The PDK used here is IHP SG13G2 with a modified .lib file: the timing, capacitance and power values were changed, while the .lef, .gds and wire RC files are unchanged. All results below are for the modified .lib, and differ from what the original PDK gives.

## src/rtl/kb_event_writer.sv

```systemverilog
// Converts PS/2 set-2 scan-code bytes into 32-bit key-event words on a memory write port.
// Latency: kb_we_o/kb_wrdata_o are registered, one cycle after the final byte's scan_valid_i.
// No backpressure: one byte may arrive every cycle; each completed transition writes once.
// Build option: define KB_EVENT_MAKE_ONLY_EN to suppress writes for release events.
module kb_event_writer #(
  parameter logic [31:0] KB_INFO_ADDR = 32'h0050_0000
) (
  input  logic        clk,
  input  logic        rst,
  input  logic        scan_valid_i,
  input  logic [7:0]  scan_code_i,
  output logic [31:0] kb_wraddr_o,
  output logic [31:0] kb_wrdata_o,
  output logic        kb_we_o
);

  typedef enum logic [1:0] {IDLE, EXT, BRK, EXT_BRK} state_t;

  state_t      state_q, state_d;
  logic [7:0]  seq_q, seq_d;
  logic        shift_q, shift_d;
  logic        ctrl_q, ctrl_d;
  logic        caps_q, caps_d;
  logic [31:0] wrdata_q, wrdata_d;
  logic        we_q, we_d;

  logic        ev_fire, ev_ext, ev_rel, ev_emit;
  logic [7:0]  ev_ascii;

  // Set-2 make code to ASCII for the non-extended keys that have a printable mapping.
  function automatic logic [7:0] kb_ascii(input logic [7:0] code, input logic shift,
                                          input logic caps);
    logic [7:0] letter;
    logic [7:0] res;
    letter = 8'h00;
    res    = 8'h00;
    case (code)
      8'h1C: letter = "a";  8'h32: letter = "b";  8'h21: letter = "c";  8'h23: letter = "d";
      8'h24: letter = "e";  8'h2B: letter = "f";  8'h34: letter = "g";  8'h33: letter = "h";
      8'h43: letter = "i";  8'h3B: letter = "j";  8'h42: letter = "k";  8'h4B: letter = "l";
      8'h3A: letter = "m";  8'h31: letter = "n";  8'h44: letter = "o";  8'h4D: letter = "p";
      8'h15: letter = "q";  8'h2D: letter = "r";  8'h1B: letter = "s";  8'h2C: letter = "t";
      8'h3C: letter = "u";  8'h2A: letter = "v";  8'h1D: letter = "w";  8'h22: letter = "x";
      8'h35: letter = "y";  8'h1A: letter = "z";
      default: letter = 8'h00;
    endcase
    if (letter != 8'h00) begin
      // Lowercase and uppercase ASCII differ only in bit 5.
      res = (shift ^ caps) ? (letter & 8'hDF) : letter;
    end else begin
      case (code)
        8'h45: res = shift ? ")" : "0";
        8'h16: res = shift ? "!" : "1";
        8'h1E: res = shift ? "@" : "2";
        8'h26: res = shift ? "#" : "3";
        8'h25: res = shift ? "$" : "4";
        8'h2E: res = shift ? "%" : "5";
        8'h36: res = shift ? "^" : "6";
        8'h3D: res = shift ? "&" : "7";
        8'h3E: res = shift ? "*" : "8";
        8'h46: res = shift ? "(" : "9";
        8'h29: res = 8'h20;
        8'h5A: res = 8'h0A;
        8'h66: res = 8'h08;
        8'h0D: res = 8'h09;
        8'h76: res = 8'h1B;
        default: res = 8'h00;
      endcase
    end
    return res;
  endfunction

  // Prefix tracking, modifier update and event-word assembly for the current byte.
  always_comb begin
    state_d  = state_q;
    seq_d    = seq_q;
    shift_d  = shift_q;
    ctrl_d   = ctrl_q;
    caps_d   = caps_q;
    wrdata_d = wrdata_q;
    we_d     = 1'b0;
    ev_fire  = 1'b0;
    ev_ext   = 1'b0;
    ev_rel   = 1'b0;
    ev_emit  = 1'b0;
    ev_ascii = 8'h00;

    if (scan_valid_i) begin
      case (state_q)
        IDLE: begin
          case (scan_code_i)
            8'hE0: state_d = EXT;
            8'hF0: state_d = BRK;
            // Self-test, ack, echo, resend and error bytes carry no key transition.
            8'hAA, 8'hFA, 8'hEE, 8'hFE, 8'h00, 8'hFF: state_d = IDLE;
            default: ev_fire = 1'b1;
          endcase
        end
        EXT: begin
          case (scan_code_i)
            8'hF0: state_d = EXT_BRK;
            8'hE0: state_d = EXT;
            default: begin
              ev_fire = 1'b1;
              ev_ext  = 1'b1;
              state_d = IDLE;
            end
          endcase
        end
        BRK: begin
          case (scan_code_i)
            8'hF0: state_d = BRK;
            8'hE0: state_d = EXT_BRK;
            default: begin
              ev_fire = 1'b1;
              ev_rel  = 1'b1;
              state_d = IDLE;
            end
          endcase
        end
        default: begin
          if (scan_code_i != 8'hF0 && scan_code_i != 8'hE0) begin
            ev_fire = 1'b1;
            ev_ext  = 1'b1;
            ev_rel  = 1'b1;
            state_d = IDLE;
          end
        end
      endcase
    end

    if (ev_fire) begin
      // Modifier state changes first so the emitted flags describe the post-event state.
      if (!ev_ext && (scan_code_i == 8'h12 || scan_code_i == 8'h59)) shift_d = !ev_rel;
      if (scan_code_i == 8'h14) ctrl_d = !ev_rel;
      if (!ev_ext && !ev_rel && scan_code_i == 8'h58) caps_d = !caps_q;

`ifdef KB_EVENT_MAKE_ONLY_EN
      ev_emit = !ev_rel;
`else
      ev_emit = 1'b1;
`endif
      ev_ascii = ev_ext ? 8'h00 : kb_ascii(scan_code_i, shift_d, caps_d);

      if (ev_emit) begin
        seq_d    = seq_q + 8'd1;
        we_d     = 1'b1;
        wrdata_d = {seq_d, 3'b000, caps_d, ctrl_d, shift_d, ev_ext, ev_rel,
                    scan_code_i, ev_ascii};
      end
    end
  end

  // State, modifier, sequence and write-port registers; reset drops any pending prefix.
  always_ff @(posedge clk) begin
    if (rst) begin
      state_q  <= IDLE;
      seq_q    <= 8'h00;
      shift_q  <= 1'b0;
      ctrl_q   <= 1'b0;
      caps_q   <= 1'b0;
      wrdata_q <= 32'h0;
      we_q     <= 1'b0;
    end else begin
      state_q  <= state_d;
      seq_q    <= seq_d;
      shift_q  <= shift_d;
      ctrl_q   <= ctrl_d;
      caps_q   <= caps_d;
      wrdata_q <= wrdata_d;
      we_q     <= we_d;
    end
  end

  assign kb_wraddr_o = KB_INFO_ADDR;
  assign kb_wrdata_o = wrdata_q;
  assign kb_we_o     = we_q;

endmodule

```

## config.mk

```make
export PLATFORM = ihp-sg13g2
export DESIGN_NAME = kb_event_writer
export DESIGN_NICKNAME = d
export VERILOG_FILES = /design/src/rtl/kb_event_writer.sv
export SDC_FILE = /design/constraint.sdc
export NUM_CORES = 1
export LEC_CHECK = 0
export ABC_CLOCK_PERIOD_IN_PS = 1100
export BUFFER_PORTS_ARGS = -buffer_cell sg13g2_buf_2
export CORE_ASPECT_RATIO = 0.8
export CORE_UTILIZATION = 30
export CTS_CLUSTER_SIZE = 4
export DETAILED_ROUTE_END_ITERATION = 8
export LIB_FILES = /design/modified/sg13g2_stdcell_typ_1p20V_25C.lib
export SLEW_MARGIN = 20
export SYNTH_ARGS = -nofsm -noshare
export SYNTH_HDL_FRONTEND = slang
export SYNTH_SLANG_ARGS = --single-unit
```

## constraint.sdc

```tcl
create_clock -name clk -period 1.1 [get_ports clk]
set_input_delay 0.165 -clock clk [delete_from_list [all_inputs] [get_ports clk]]
set_output_delay 0.165 -clock clk [all_outputs]
set_load 0.05 [all_outputs]
```

## ihp-sg13g2_excerpts/config.mk

```make
# From ihp-sg13g2/config.mk (excerpt)
# The design's config.mk overrides what is set with ?=.
export DONT_USE_CELLS += \
sg13g2_lgcp_1 \
sg13g2_sighold \
sg13g2_slgcp_1 \
sg13g2_dfrbp_2
export MIN_ROUTING_LAYER    ?= Metal2
export MAX_ROUTING_LAYER    ?= Metal5
```

## ihp-sg13g2_excerpts/tech.lef

```lef
# From ihp-sg13g2/lef/sg13g2_tech.lef (excerpt)
LAYER Metal2
  TYPE ROUTING ;
  DIRECTION VERTICAL ;
  PITCH 0.48 ;
  WIDTH 0.20 ;
END Metal2
LAYER Metal3
  TYPE ROUTING ;
  DIRECTION HORIZONTAL ;
  PITCH 0.42 ;
  WIDTH 0.20 ;
END Metal3
LAYER Metal4
  TYPE ROUTING ;
  DIRECTION VERTICAL ;
  PITCH 0.48 ;
  WIDTH 0.20 ;
END Metal4
LAYER Metal5
  TYPE ROUTING ;
  DIRECTION HORIZONTAL ;
  PITCH 0.42 ;
  WIDTH 0.20 ;
END Metal5
# From ihp-sg13g2/lef/sg13g2_stdcell.lef (excerpt)
SITE CoreSite
  CLASS CORE ;
  SIZE 0.48 BY 3.78 ;
END CoreSite
```

## ihp-sg13g2_excerpts/setRC.tcl

```tcl
# From ihp-sg13g2/setRC.tcl (excerpt)
# Resistance in kohm and capacitance in pF, per um of wire. Final timing uses extracted values instead.
set_layer_rc -layer Metal2 -resistance 2.53519E-03 -capacitance 1.69121E-04
set_layer_rc -layer Metal3 -resistance 1.54329E-03 -capacitance 1.82832E-04
set_layer_rc -layer Metal4 -resistance 6.31424E-04 -capacitance 1.66454E-04
set_layer_rc -layer Metal5 -resistance 6.84051E-04 -capacitance 8.57431E-05
set_wire_rc -signal -resistance 2.07259E-03 -capacitance 1.73072E-04
set_wire_rc -clock -resistance 2.48603E-03 -capacitance 1.44812E-04
```

## ihp-sg13g2_excerpts/modified/cells.lib

```liberty
/* Modified .lib (not the original IHP SG13G2 values) */
/* An excerpt, not the whole library; the values are the modified ones that the flow read. Cells:
   for some kinds of gate, the type with the most instances after synthesis (run 1). It also covers
   part of the worst setup path after layout (run 1). Delay tables are given for some arcs of that
   path, cut to the rows and columns near its slews and loads. Where several tables fit an arc's
   edges, the slowest sets its delay; tables that set no delay on this path are left out. The other
   tables are samples, cut to their first index points. Everything else is left out. */
/* /design/modified/sg13g2_stdcell_typ_1p20V_25C.lib (modified) */
library (sg13g2_stdcell_typ_1p20V_25C) {
  delay_model : table_lookup;
  capacitive_load_unit (1,pf);
  leakage_power_unit : "1pW";
  time_unit : "1ns";
  voltage_unit : "1V";
  nom_voltage : 1.2;
  power_lut_template (POWER_7x7ds1) {
    variable_1 : input_transition_time;
    variable_2 : total_output_net_capacitance;
  }
  lu_table_template (TIMING_DELAY_7x7ds1) {
    variable_1 : input_net_transition;
    variable_2 : total_output_net_capacitance;
  }
  power_lut_template (passive_POWER_7x1ds1) {
    variable_1 : input_transition_time;
  }
  cell (sg13g2_a21oi_1) {
    area : 9.072;
    cell_leakage_power : 131.649;
    pin (Y) {
      direction : "output";
      function : "!((A1*A2)+B1)";
      max_capacitance : 0.3;
    }
    pin (A1) {
      direction : "input";
      capacitance : 0.00259197;
    }
    pin (A2) {
      direction : "input";
      capacitance : 0.00262256;
    }
    pin (B1) {
      direction : "input";
      capacitance : 0.00247533;
    }
  }
  cell (sg13g2_a22oi_1) {
    area : 10.8486;
    pin (Y) {
      direction : "output";
      function : "!((A1*A2)+(B1*B2))";
      max_capacitance : 0.3;
      timing () {
        related_pin : "B1";
        timing_sense : negative_unate;
        timing_type : combinational;
        when : "(A1 * !A2)";
        cell_rise (TIMING_DELAY_7x7ds1) {
          index_1 ("0.0186, 0.0966");
          index_2 ("0.001, 0.0234");
          values ( \
            "0.0450396, 0.149535", \
            "0.0691989, 0.177929" \
          );
        }
      }
    }
    pin (A1) {
      direction : "input";
      capacitance : 0.0026691;
    }
    pin (A2) {
      direction : "input";
      capacitance : 0.00266229;
    }
    pin (B1) {
      direction : "input";
      capacitance : 0.00261257;
    }
    pin (B2) {
      direction : "input";
      capacitance : 0.00259324;
    }
  }
  cell (sg13g2_and2_1) {
    area : 9.072;
    cell_leakage_power : 127.977;
    pin (X) {
      direction : "output";
      function : "(A*B)";
      max_capacitance : 0.3;
      timing () {
        related_pin : "A";
        timing_sense : positive_unate;
        timing_type : combinational;
        cell_rise (TIMING_DELAY_7x7ds1) {
          index_1 ("0.0186, 0.0966, 0.174");
          index_2 ("0.001, 0.0234");
          values ( \
            "0.0331487, 0.067541", \
            "0.0492436, 0.0841225", \
            "0.0598055, 0.0950975" \
          );
        }
      }
    }
    pin (A) {
      direction : "input";
      capacitance : 0.00244086;
    }
    pin (B) {
      direction : "input";
      capacitance : 0.00243468;
    }
  }
  cell (sg13g2_buf_1) {
    area : 7.2576;
    cell_leakage_power : 121.349;
    pin (X) {
      direction : "output";
      function : "A";
      max_capacitance : 0.3;
      internal_power () {
        related_pin : "A";
        rise_power (POWER_7x7ds1) {
          index_1 ("0.0186, 0.0966, 0.174");
          index_2 ("0.001, 0.0234, 0.039");
          values ( \
            "0.00845734, 0.00906414, 0.00904856", \
            "0.00805571, 0.00855308, 0.00866675", \
            "0.00811194, 0.0084768, 0.00848956" \
          );
        }
      }
    }
    pin (A) {
      direction : "input";
      capacitance : 0.00212759;
    }
  }
  cell (sg13g2_buf_2) {
    area : 9.072;
    pin (X) {
      direction : "output";
      function : "A";
      max_capacitance : 0.6;
      timing () {
        related_pin : "A";
        timing_sense : positive_unate;
        timing_type : combinational;
        cell_rise (TIMING_DELAY_7x7ds1) {
          index_1 ("0.0186, 0.0966");
          index_2 ("0.001, 0.0468");
          values ( \
            "0.0392478, 0.0883414", \
            "0.0654559, 0.115306" \
          );
        }
      }
    }
    pin (A) {
      direction : "input";
      capacitance : 0.0024621;
    }
  }
  cell (sg13g2_dfrbpq_1) {
    area : 48.9888;
    cell_leakage_power : 484.99;
    pin (Q) {
      direction : "output";
      function : "IQ";
      max_capacitance : 0.3;
      timing () {
        related_pin : "CLK";
        timing_sense : non_unate;
        timing_type : rising_edge;
        cell_rise (TIMING_DELAY_7x7ds1) {
          index_1 ("0.0186, 0.0966");
          index_2 ("0.001, 0.0234");
          values ( \
            "0.0969134, 0.137365", \
            "0.120207, 0.161015" \
          );
        }
      }
    }
    pin (CLK) {
      direction : "input";
      capacitance : 0.00265889;
      internal_power () {
        rise_power (passive_POWER_7x1ds1) {
          index_1 ("0.0186, 0.0966");
          values ( \
            "0.0128143, 0.0123662" \
          );
        }
      }
    }
    pin (D) {
      direction : "input";
      capacitance : 0.00136284;
    }
    pin (RESET_B) {
      direction : "input";
      capacitance : 0.00488319;
    }
    ff (IQ,IQN) {
      clear : "RESET_B'";
      clocked_on : "CLK";
      next_state : "D";
    }
  }
  cell (sg13g2_inv_1) {
    area : 5.4432;
    cell_leakage_power : 94.5048;
    pin (Y) {
      direction : "output";
      function : "!(A)";
      max_capacitance : 0.3;
      timing () {
        related_pin : "A";
        timing_sense : negative_unate;
        timing_type : combinational;
        cell_rise (TIMING_DELAY_7x7ds1) {
          index_1 ("0.0186, 0.0966");
          index_2 ("0.001, 0.0234");
          values ( \
            "0.0185082, 0.0764072", \
            "0.0358501, 0.114641" \
          );
        }
      }
    }
    pin (A) {
      direction : "input";
      capacitance : 0.00381371;
    }
  }
  cell (sg13g2_mux2_1) {
    area : 18.144;
    cell_leakage_power : 268.51;
    pin (X) {
      direction : "output";
      function : "(!S*A0)+(S*A1)";
      max_capacitance : 0.3;
      timing () {
        related_pin : "A0";
        timing_sense : positive_unate;
        timing_type : combinational;
        cell_rise (TIMING_DELAY_7x7ds1) {
          index_1 ("0.0186, 0.0966");
          index_2 ("0.001, 0.0234");
          values ( \
            "0.0544337, 0.103091", \
            "0.0789026, 0.127789" \
          );
        }
      }
    }
    pin (A0) {
      direction : "input";
      capacitance : 0.00278055;
    }
    pin (A1) {
      direction : "input";
      capacitance : 0.00288461;
    }
    pin (S) {
      direction : "input";
      capacitance : 0.00505031;
    }
  }
  cell (sg13g2_nand2_1) {
    area : 7.2576;
    cell_leakage_power : 55.247;
    pin (Y) {
      direction : "output";
      function : "!(A*B)";
      max_capacitance : 0.3;
      internal_power () {
        related_pin : "B";
        rise_power (POWER_7x7ds1) {
          index_1 ("0.0186, 0.0966, 0.174");
          index_2 ("0.001, 0.0234, 0.039");
          values ( \
            "0.00230178, 0.00247588, 0.00244675", \
            "0.00212177, 0.00231524, 0.00232138", \
            "0.00225905, 0.00224248, 0.00228626" \
          );
        }
      }
    }
    pin (A) {
      direction : "input";
      capacitance : 0.00305909;
    }
    pin (B) {
      direction : "input";
      capacitance : 0.00315681;
    }
  }
  cell (sg13g2_nand2b_1) {
    area : 9.072;
    pin (Y) {
      direction : "output";
      function : "!(!A_N*B)";
      max_capacitance : 0.3;
      timing () {
        related_pin : "A_N";
        timing_sense : positive_unate;
        timing_type : combinational;
        cell_rise (TIMING_DELAY_7x7ds1) {
          index_1 ("0.0966, 0.174");
          index_2 ("0.001, 0.0234");
          values ( \
            "0.0709161, 0.125733", \
            "0.0883743, 0.143692" \
          );
        }
      }
    }
    pin (A_N) {
      direction : "input";
      capacitance : 0.00237671;
    }
    pin (B) {
      direction : "input";
      capacitance : 0.00320689;
    }
  }
  cell (sg13g2_nor2_1) {
    area : 7.2576;
    cell_leakage_power : 62.1926;
    pin (Y) {
      direction : "output";
      function : "!(A+B)";
      max_capacitance : 0.3;
    }
    pin (A) {
      direction : "input";
      capacitance : 0.00346638;
    }
    pin (B) {
      direction : "input";
      capacitance : 0.00332773;
    }
  }
  cell (sg13g2_nor3_1) {
    area : 9.072;
    pin (Y) {
      direction : "output";
      function : "!(A+B+C)";
      max_capacitance : 0.3;
      timing () {
        related_pin : "A";
        timing_sense : negative_unate;
        timing_type : combinational;
        cell_rise (TIMING_DELAY_7x7ds1) {
          index_1 ("0.0186, 0.0966");
          index_2 ("0.001, 0.0234");
          values ( \
            "0.0598779, 0.21497", \
            "0.0798252, 0.236328" \
          );
        }
      }
    }
    pin (A) {
      direction : "input";
      capacitance : 0.00343252;
    }
    pin (B) {
      direction : "input";
      capacitance : 0.00344538;
    }
    pin (C) {
      direction : "input";
      capacitance : 0.00330459;
    }
  }
  cell (sg13g2_o21ai_1) {
    area : 9.072;
    cell_leakage_power : 126.64;
    pin (Y) {
      direction : "output";
      function : "!((A1+A2)*B1)";
      max_capacitance : 0.3;
      timing () {
        related_pin : "B1";
        timing_sense : negative_unate;
        timing_type : combinational;
        when : "(!A1 * A2)";
        cell_fall (TIMING_DELAY_7x7ds1) {
          index_1 ("0.0186, 0.0966");
          index_2 ("0.001, 0.0234, 0.039");
          values ( \
            "0.0238154, 0.0978284, 0.147954", \
            "0.0400286, 0.128626, 0.179506" \
          );
        }
      }
    }
    pin (A1) {
      direction : "input";
      capacitance : 0.00441673;
    }
    pin (A2) {
      direction : "input";
      capacitance : 0.00437619;
    }
    pin (B1) {
      direction : "input";
      capacitance : 0.00420462;
    }
  }
  cell (sg13g2_or4_1) {
    area : 14.5152;
    cell_leakage_power : 99.2872;
    pin (X) {
      direction : "output";
      function : "(A+B+C+D)";
      max_capacitance : 0.3;
      timing () {
        related_pin : "A";
        timing_sense : positive_unate;
        timing_type : combinational;
        cell_rise (TIMING_DELAY_7x7ds1) {
          index_1 ("0.0186, 0.0966");
          index_2 ("0.001, 0.0234");
          values ( \
            "0.045934, 0.0932899", \
            "0.0752284, 0.12248" \
          );
        }
      }
    }
    pin (A) {
      direction : "input";
      capacitance : 0.00261373;
    }
    pin (B) {
      direction : "input";
      capacitance : 0.00252212;
    }
    pin (C) {
      direction : "input";
      capacitance : 0.00248903;
    }
    pin (D) {
      direction : "input";
      capacitance : 0.00240611;
    }
  }
  cell (sg13g2_tiehi) {
    area : 7.2576;
    cell_leakage_power : 47.6142;
    pin (L_HI) {
      direction : "output";
      function : "1";
    }
  }
  cell (sg13g2_xnor2_1) {
    area : 14.5152;
    cell_leakage_power : 132.442;
    pin (Y) {
      direction : "output";
      function : "!(A^B)";
      max_capacitance : 0.3;
      timing () {
        related_pin : "A";
        timing_sense : non_unate;
        timing_type : combinational;
        cell_rise (TIMING_DELAY_7x7ds1) {
          index_1 ("0.0186, 0.0966");
          index_2 ("0.001, 0.0234, 0.039");
          values ( \
            "0.0391652, 0.134219, 0.19897", \
            "0.0589952, 0.15738, 0.222393" \
          );
        }
      }
    }
    pin (A) {
      direction : "input";
      capacitance : 0.00494718;
    }
    pin (B) {
      direction : "input";
      capacitance : 0.00447771;
    }
  }
}
```

The following results are with the modified .lib, not the original.
# Cells and area after synthesis (run 1), for the excerpt's cell types
[synth_cells_by_type]
columns = ["lib_cell", "count", "total_area_um2"]
rows = [
  ["buf_1", 56, 406.4],
  ["nand2_1", 41, 297.6],
  ["nor2_1", 40, 290.3],
  ["dfrbpq_1", 31, 1518.7],
  ["o21ai_1", 29, 263.1],
  ["a21oi_1", 26, 235.9],
  ["nor3_1", 14, 127.0],
  ["a22oi_1", 12, 130.2],
  ["nand2b_1", 12, 108.9],
  ["inv_1", 10, 54.4],
  ["buf_2", 8, 72.6],
  ["xnor2_1", 7, 101.6],
  ["and2_1", 7, 63.5],
  ["or4_1", 2, 29.0],
  ["mux2_1", 1, 18.1],
  ["tiehi", 1, 7.3],
  ["types not in the excerpt (17)", 96, 1141.3],
  ["total", 393, 4865.8],
]

# Worst setup path after layout (run 1), arc by arc
# Extracted parasitics: loads include the wires, and delays are computed at the effective capacitance, not at the whole load.
[layout_launch]
kind = "input -> register"
input_arrival_ns = 0.1650
[layout_path_arcs]
columns = ["lib_cell", "pins", "edge_in_out", "wire_delay_in_ns", "in_slew_ns", "load_cap_pF", "arc_delay_ns"]
rows = [
  ["buf_2", "A -> X", "rise -> rise", 0.0000, 0.0001, 0.0363, 0.0705],
  ["buf_1", "A -> X", "rise -> rise", 0.0004, 0.0577, 0.0445, 0.1330],
  ["nand2b_1", "A_N -> Y", "rise -> rise", 0.0011, 0.1304, 0.0232, 0.1330],
  ["a21o_1", "A1 -> X", "rise -> rise", 0.0002, 0.0916, 0.0044, 0.0987],
  ["a21oi_1", "A2 -> Y", "rise -> fall", 0.0000, 0.0269, 0.0050, 0.0505],
  ["nor3_1", "A -> Y", "fall -> rise", 0.0001, 0.0406, 0.0070, 0.1072],
  ["nand3_1", "C -> Y", "rise -> fall", 0.0001, 0.0959, 0.0096, 0.1133],
  ["a22oi_1", "B1 -> Y", "fall -> rise", 0.0002, 0.0859, 0.0054, 0.0873],
  ["o21ai_1", "B1 -> Y", "rise -> fall", 0.0000, 0.0722, 0.0039, 0.0458],
]
[layout_path_end]
arrival_ns = 1.0065
required_ns = 1.1335
slack_ns = 0.1270

The following results are with the modified .lib, not the original.
==> metrics, run 1 <==
Via density 5.79; critical setup path kind in2reg; Post-Syn Area 4870 um2; floorplan die height 149 um; GRT Total Usage 6.42%; # nets final 523; cells after synthesis approximately 390; Setup TNS Final 0 ns; Critical Path Source scan_code_i[1]; worst r2r src state_q[1]; Unique masters post-synth 33; Hold Crit Class in2reg; Slew @ Worst Pin 0.208 ns; die width between 150 and 200 um; final setup fails 0; post-synthesis sequential area ratio 31.2%; Syn. warnings 1; num rows 29; run status finished, final reports clean; die area between 20000 and 30000 um2; final count of pins violating max slew 0; # diodes 0; Initial Util 31.2%; Port-buffer cells 39; R2R depth 6; hold slack 0.180 ns; f_max 1030 MHz; RSZ-0062 raised after global routing no; max-fanout violation count 0; crit path DAT between 1 and 1.5 ns; skew final 0.00372 ns; DRC viols 0; CTS tree built; Area Growth Syn to Fin 22.1%; # resized after CTS 0; Final Cycle Share 88.5%; Clock Latency Late Sink 0.11 ns; Setup Fix Bufs, Post-CTS 0; core area 15600 um2; initial antenna violation count 0; hold-critical path depth 2; Area contributors post-synth dfrbpq_1 (31%), buf_1 (8.4%), nand2_1 (6.1%); clock buffer depth 2; R2R setup slack 0.25 ns; pwr/cell area 624 nW/um2; Worst slew margin 91.7%; #FFs+latches synth 31; largest net degree at the start of global routing 9; Placed Cells 501; number of global-route vias before repair 2995; Post-CTS Hold Buffers 0; Critical Path RT 1.13 ns; number of DRC markers in iteration 0 approximately 250; H-tree depth 3; Hold EP kb_wrdata_o[8]; ratio of cells with drive above 1 in the final layout ~14%; CTS Buf Count 9; grt ovf 0; Critical Path End Type flip-flop; Max-cap violations 0; post-DP HPWL 10300 um; Tapcells 0; RR Endpoint kb_wrdata_o[1]; crit path setup slack, layout 0.127 ns; ANT nets after route 0; Synth top area share a little under a third; crit path launch type input pin; cell taking the most area after synthesis dfrbpq_1; origin of the worst min-delay path rst; Critical Path Fanout Max 8; VDD IR max about 17 mV; clock root cell buf_8; I/O pin count 76; Avg Cell Area, Syn about 12 um2; Final Hold Vio Count 0; first-pass GRT wire length 19600 um; Finished Layout Cells 511; Routed WL 12400 um; Worst-path clk slew 0.02 ns; min Tclk post-route 0.973 ns; gpl congestion between 0.5 and 0.6; Sink Count 31; Place WS 0.0386 ns; vias between 2000 and 3000; Leak 0.511 uW; DR WL/cell around 24 um; TritonRoute pass-1 iters 4
registers in the layout (all words and copies together) (netlist names):
name         cells
seq_q            7
kb_wrdata_o     21
state_q          2
kb_we_o          1
cell usage after synthesis, drive strengths merged:
master  instances
or4             2
xnor2           7
tielo           1
o21ai          29
or3             1
nor2           40
a21oi          26
dfrbpq         31
nand4          14
nand2b         12
nor3           14
nand2          41
mux2            1
nand3b          4
buf            69
or2             2
a221oi          6
nand3          18
tiehi           1
nor4            8
and3            3
xor2            6
and4            2
nor2b          15
and2            7
a22oi          12
inv            10
a21o           11
area by class of cell:
type	count	area [um2]
fill	1083	9630
multi-input combinational	281	2700
sequential	31	1520
timing repair buffer	112	962
tie	67	486
clock buffer	10	221
inverter	10	54.4
metrics by stage:
step | utilization (%) | total power (uW) | instance area (um2)
after CTS | 38.2 | 3710 | 5940
after floorplan | - | 2330 | 5340
after global placement | 36.7 | 2470 | 5720
final | 38.2 | 3710 | 5940
after detailed placement | 36.7 | 2480 | 5720
after global routing | 38.2 | 3830 | 5940
per-layer routing:
metal	global-route usage (%)	wire (um)	vias up
Metal5	0	15	-
Metal4	0.0346	505	4
Metal3	10.1	5510	108
Metal2	16.2	6380	1334
Metal1	-	-	1512
worst max-delay path, cell delays in order:
cell	delay, ns
buf_2	0.07
buf_1	0.13
nand2b_1	0.13
a21o_1	0.10
a21oi_1	0.05
nor3_1	0.11
nand3_1	0.11
a22oi_1	0.09
o21ai_1	0.05
cells by family after synthesis:
kind of cell	after synthesis	synth area share, %
AO/OA/AOI/OAI	84	17.6
XOR/XNOR	13	3.88
buffers and inverters	79	13.0
flip-flops	31	31.2
multiplexers	1	0.373
other	2	0.298
AND/OR/NAND/NOR	183	33.6
how the worst max path moves through the flow:
stage / slack (ns) / endpoint
after floorplan: 0.19 / kb_wrdata_o[6]
after global placement: 0.04 / kb_wrdata_o[2]
after detailed placement: 0.04 / kb_wrdata_o[1]
after CTS: 0.15 / kb_wrdata_o[1]
after global routing: 0.05 / kb_wrdata_o[2]
final: 0.13 / kb_wrdata_o[0]
cell usage in the layout (no fill, tap or decap), types with 18 or more instances in the layout:
| cell type | instances |
|---|---|
| dfrbpq_1 | 31 |
| nor2_1 | 40 |
| a21oi_1 | 26 |
| nand2_1 | 41 |
| o21ai_1 | 29 |
| nand3_1 | 18 |
| buf_2 | 53 |
| buf_1 | 55 |
| tiehi | 33 |
| tielo | 34 |
where the power goes:
group | total (uW) | switching [uW] | internal (uW)
logic | 631 | 426 | 205
clock network | 1230 | 311 | 914
registers | 1850 | 17.6 | 1830
total | 3710 | 755 | 2950
Note: power is estimated with default switching activity, not from simulation.
==> run 2: changes to the inputs <==
--- a/config.mk
+++ b/config.mk
@@ -12,6 +12,7 @@
 export CTS_CLUSTER_SIZE = 4
 export DETAILED_ROUTE_END_ITERATION = 8
 export LIB_FILES = /design/modified/sg13g2_stdcell_typ_1p20V_25C.lib
+export PLACE_DENSITY = 0.61
 export SLEW_MARGIN = 20
 export SYNTH_ARGS = -nofsm -noshare
 export SYNTH_HDL_FRONTEND = slang
The following results are with the modified .lib, not the original.
==> metrics, run 2 (synthesized netlist as in run 1, its figures left out) <==
run status finished, final reports clean; Max-cap violations 0 (unchanged); Critical Path End Type flip-flop; Hold EP kb_wrdata_o[16]; floorplan die height 149 um (unchanged); VDD IR max 9.67 mV (-43%); Hold Crit Class in2reg; Area Growth Syn to Fin 21.7%; Post-CTS Hold Buffers 0 (unchanged); final setup fails 0 (unchanged); vias 3023 (+2.2%); Leak 0.517 uW (+1.2%); Worst slew margin 90.9% (-0.76 points); Setup Fix Bufs, Post-CTS 0 (unchanged); max-fanout violation count 0 (unchanged); Via density 5.94 (+2.6%); num rows 29 (unchanged); Placed Cells 499 (-0.40%); Setup TNS Final 0 ns (unchanged); f_max 1010 MHz (-2.1%); grt ovf 0 (unchanged); number of DRC markers in iteration 0 337 (+34%); # diodes 0 (unchanged); post-DP HPWL 10000 um (-2.6%); worst r2r src state_q[0]; I/O pin count 76 (unchanged); ratio of cells with drive above 1 in the final layout 14.9% (+0.45 points); Routed WL 12200 um (-1.7%); Final Hold Vio Count 0 (unchanged); Worst-path clk slew 0.02 ns (about the same); RR Endpoint seq_q[5]; die area 26400 um2 (unchanged); CTS tree built; largest net degree at the start of global routing 9 (unchanged); R2R depth 7 (+1); DR WL/cell 24.0 um (-1.3%); DRC viols 0 (unchanged); TritonRoute pass-1 iters 5 (+1); # nets final 521 (-0.38%); first-pass GRT wire length 19100 um (-2.7%); origin of the worst min-delay path rst; Finished Layout Cells 509 (-0.39%); gpl congestion 0.546 (+6.2%); GRT Total Usage 6.25% (-0.17 points); max FFs per register 21 (unchanged); Port-buffer cells 39 (unchanged); min Tclk post-route 0.994 ns (+0.0213 ns); hold-critical path depth 2 (unchanged); initial antenna violation count 0 (unchanged); Clock Latency Late Sink 0.11 ns (about the same); Slew @ Worst Pin 0.227 ns (+0.0190 ns); final count of pins violating max slew 0 (unchanged); CTS Buf Count 9 (unchanged); pwr/cell area 626 nW/um2 (+0.42%); Sink Count 31 (unchanged); Final Cycle Share 90.4% (+1.9 points); R2R setup slack 0.26 ns (about the same); crit path launch type input pin; number of global-route vias before repair 3028 (+1.1%); RSZ-0062 raised after global routing no; Initial Util 31.2% (unchanged); H-tree depth 3 (unchanged); die width 177 um (unchanged); Critical Path RT 1.13 ns (about the same); Tapcells 0 (unchanged); commonest non-fill, non-tap cell in the layout buf_2; Critical Path Fanout Max 8 (unchanged); crit path DAT 1.03 ns (+0.02 ns); # resized after CTS 0 (unchanged); skew final 0.00338 ns (-0.000335 ns); most frequent cells in the layout buf_2 (57), buf_1 (51), nand2_1 (41), nor2_1 (40), tielo (34); core area 15600 um2 (unchanged); clock buffer depth 2 (unchanged); clock root cell buf_8; ANT nets after route 0 (unchanged); critical setup path kind in2reg
-- run 2: cell types whose count changed in the layout (fill, tap and decap cells not counted), sizes merged --
cell,previous run,this run
buf,122,120
-- run 2: final cells by class --
type	instances	area (um2)
fillers	1051	9650
multi-input cells	281	2700
flip-flops and latches	31	1520
repair buffers	110	940
tie cells	67	486
clock buffers	10	221
inverters	10	54.4
-- run 2: critical path: stages --
cell and delay, ns:
buf_2 0.06, buf_4 0.08, nand4_1 0.15, a21oi_1 0.11, a21o_1 0.08, a21o_1 0.12, buf_8 0.07, buf_1 0.08
nand2_1 0.05, a21oi_1 0.07
-- run 2: routing by layer --
layer | share of wire (%) | global-route usage [%] | up-vias | routed length (um)
Metal2 | 48 | 14.8 | 1384 | 5880
Metal4 | 4.5 | 0.242 | 10 | 551
Metal1 | - | - | 1502 | -
Metal5 | 0.56 | 0 | - | 68
Metal3 | 47 | 10.5 | 127 | 5700
-- run 2: how the worst max path moves through the flow --
stage | slack, ns | to | startpoint | depth (start not counted)
final | 0.11 | kb_wrdata_o[14] | scan_code_i[3] | 10
after floorplan | 0.19 | kb_wrdata_o[6] | scan_code_i[2] | 9
after global routing | 0.06 | kb_wrdata_o[14] | scan_code_i[3] | 10
after CTS | 0.12 | kb_wrdata_o[19] | scan_code_i[2] | 10
after global placement | 0.02 | kb_wrdata_o[19] | scan_code_i[2] | 10
after detailed placement | 0.006 | kb_wrdata_o[19] | scan_code_i[2] | 10
-- run 2: report_power, final --
group | internal (uW) | switching, uW
clock | 915 | 317
combinational | 203 | 424
sequential | 1830 | 17.8
total | 2950 | 759
-- run 2: per-stage QoR --
step	worst slack (ns)	total power, uW	instance area [um2]	utilization (%)	hold WS [ns]
after floorplan	0.192	2330	5340	-	0.202
after global placement	0.0178	2470	5700	36.6	0.185
after detailed placement	0.00620	2470	5700	36.6	0.191
after CTS	0.125	3720	5920	38.0	0.166
after global routing	0.0613	3830	5920	38.0	0.171
final	0.106	3710	5920	38.0	0.171
==> run 3: changes to the inputs <==
==> constraint.sdc (replaced) <==
create_clock -name clk -period 1.1 [get_ports clk]
set_input_delay 0.055 -clock clk [delete_from_list [all_inputs] [get_ports clk]]
set_output_delay 0.055 -clock clk [all_outputs]
set_load 0.05 [all_outputs]
The following results are with the modified .lib, not the original.
==> metrics, run 3 (synthesized netlist as in run 1, its figures left out) <==
num rows 29 (unchanged); Max-cap violations 0 (unchanged); Final Cycle Share 83.7% (-6.7 points); Area Growth Syn to Fin 18.0%; Clock Latency Late Sink 0.11 ns (about the same); switching power 740 uW (-2.5%); ratio of cells with drive above 1 in the final layout 12.6% (-2.4 points); ANT nets after route 0 (unchanged); final setup fails 0 (unchanged); Final Hold Vio Count 0 (unchanged); VDD IR max 3.40 mV (-65%); # nets final 505 (-3.1%); Critical Path RT 1.14 ns (about the same); worst r2r src state_q[0]; Critical Path End Type flip-flop; Worst slew margin 90.4% (-0.53 points); Setup TNS Final 0 ns (unchanged); grt ovf 0 (unchanged); switching share of power 20.2% (-0.27 points); H-tree depth 3 (unchanged); final count of pins violating max slew 0 (unchanged); Post-CTS Hold Buffers 0 (unchanged); critical setup path kind in2reg; # resized after CTS 0 (unchanged); commonest non-fill, non-tap cell in the layout buf_1; pwr/cell area 638 nW/um2 (+1.8%); # diodes 0 (unchanged); max-fanout violation count 0 (unchanged); Critical Path Source scan_code_i[4]; power share of the combinational group 16.3% (-0.6 points); Setup Fix Bufs, Post-CTS 0 (unchanged); gpl congestion 0.528 (-3.2%); initial antenna violation count 0 (unchanged); clock share of power 33.2% (about the same); GRT Total Usage 6.48% (+0.23 points); Metal3 wire length 5810 um (+1.9%); largest net degree at the start of global routing 9 (unchanged); run status finished, final reports clean; TritonRoute pass-1 iters 4 (-1); CTS Buf Count 9 (unchanged); sequential power share 50.5% (+0.6 points); f_max 1090 MHz (+8.0%); number of global-route vias before repair 2999 (-0.96%); first-pass GRT wire length 19700 um (+3.1%); core area 15600 um2 (unchanged); RSZ-0062 raised after global routing no; Sink Count 31 (unchanged); most frequent cells in the layout buf_1 (49), buf_2 (46), nand2_1 (41), nor2_1 (40), tielo (34); CTS tree built; max FFs per register 21 (unchanged); Tapcells 0 (unchanged); hold slack 0.0507 ns (-0.120 ns); Worst-path clk slew 0.02 ns (about the same); Port-buffer cells 39 (unchanged); Metal2 wire length 6030 um (+2.5%); Via density 5.82 (-2.1%); crit path DAT 0.96 ns (-0.07 ns); Routed WL 12400 um (+1.5%); DRC viols 0 (unchanged); number of DRC markers in iteration 0 184 (-45%); I/O pin count 76 (unchanged); DR WL/cell 25.1 um (+4.8%); crit path setup slack, layout 0.180 ns (+0.0739 ns); Critical Path Fanout Max 8 (unchanged); vias 2867 (-5.2%); Metal4 WL post-DR 500 um (-9.3%); die width 177 um (unchanged); Place WS 0.113 ns (+0.106 ns); Initial Util 31.2% (unchanged); post-DP HPWL 10300 um (+2.2%); Hold Crit Class in2reg; Slew @ Worst Pin 0.241 ns (+0.0134 ns); P_int 2920 uW (-0.89%); Final Util 36.9% (-1.1 points); Leak 0.520 uW (+0.53%); clock buffer depth 2 (unchanged); clock root cell buf_8; floorplan die height 149 um (unchanged); origin of the worst min-delay path rst; skew final 0.00212 ns (-0.00126 ns); crit path launch type input pin; die area 26400 um2 (unchanged); min Tclk post-route 0.920 ns (-0.0739 ns)
[run 3: cell count changes in the layout (fill, tap and decap cells not counted), sizes merged]
cell / previous run / this run
buf: 120 / 104
[run 3: final timing paths]
check                          to  slack, ns  cells past startpoint
setup / recovery   kb_wrdata_o[3]       0.18                     10
hold / removal    kb_wrdata_o[17]       0.05                      2
setup reg to reg         seq_q[5]       0.21                      7
hold reg to reg    kb_wrdata_o[6]       0.19                      2
[run 3: cell type report]
class / count / area (um2)
Clock buffer: 10 / 221
Fill cell: 1083 / 9830
Inverter: 10 / 54.4
Multi-Input combinational cell: 281 / 2700
Sequential cell: 31 / 1520
Tie cell: 67 / 486
Timing Repair Buffer: 94 / 764
[run 3: metal layers]
metal / vias to the layer above / global-route usage, % / share of wire, %
Metal1: 1469 / - / -
Metal2: 1288 / 15.1 / 49
Metal3: 106 / 11.0 / 47
Metal4: 4 / 0.242 / 4.0
Metal5: - / 0 / 0.32
[run 3: power by group through the flow]
stage	combinational, uW	clock, uW	sequential (uW)
after floorplan	422	0	1910
after global placement	586	0	1860
after detailed placement	585	0	1860
after CTS	587	1240	1850
after global routing	646	1290	1850
final	599	1210	1850
[run 3: metrics by stage]
step	total power [uW]	instance area (um2)	std cells
2_1_floorplan	2330	5340	458
3_3_place_gp	2440	5520	483
3_5_place_dp	2440	5520	483
4_1_cts	3680	5740	493
5_1_grt	3790	5740	493
6_report	3660	5740	493
[run 3: critical path: stages]
cell     delay, ns
buf_2         0.07
buf_2         0.09
buf_1         0.12
nand2_1       0.09
nor3_1        0.18
a22oi_1       0.08
nor3_1        0.07
nor4_1        0.06
a21oi_1       0.07
a21o_1        0.06
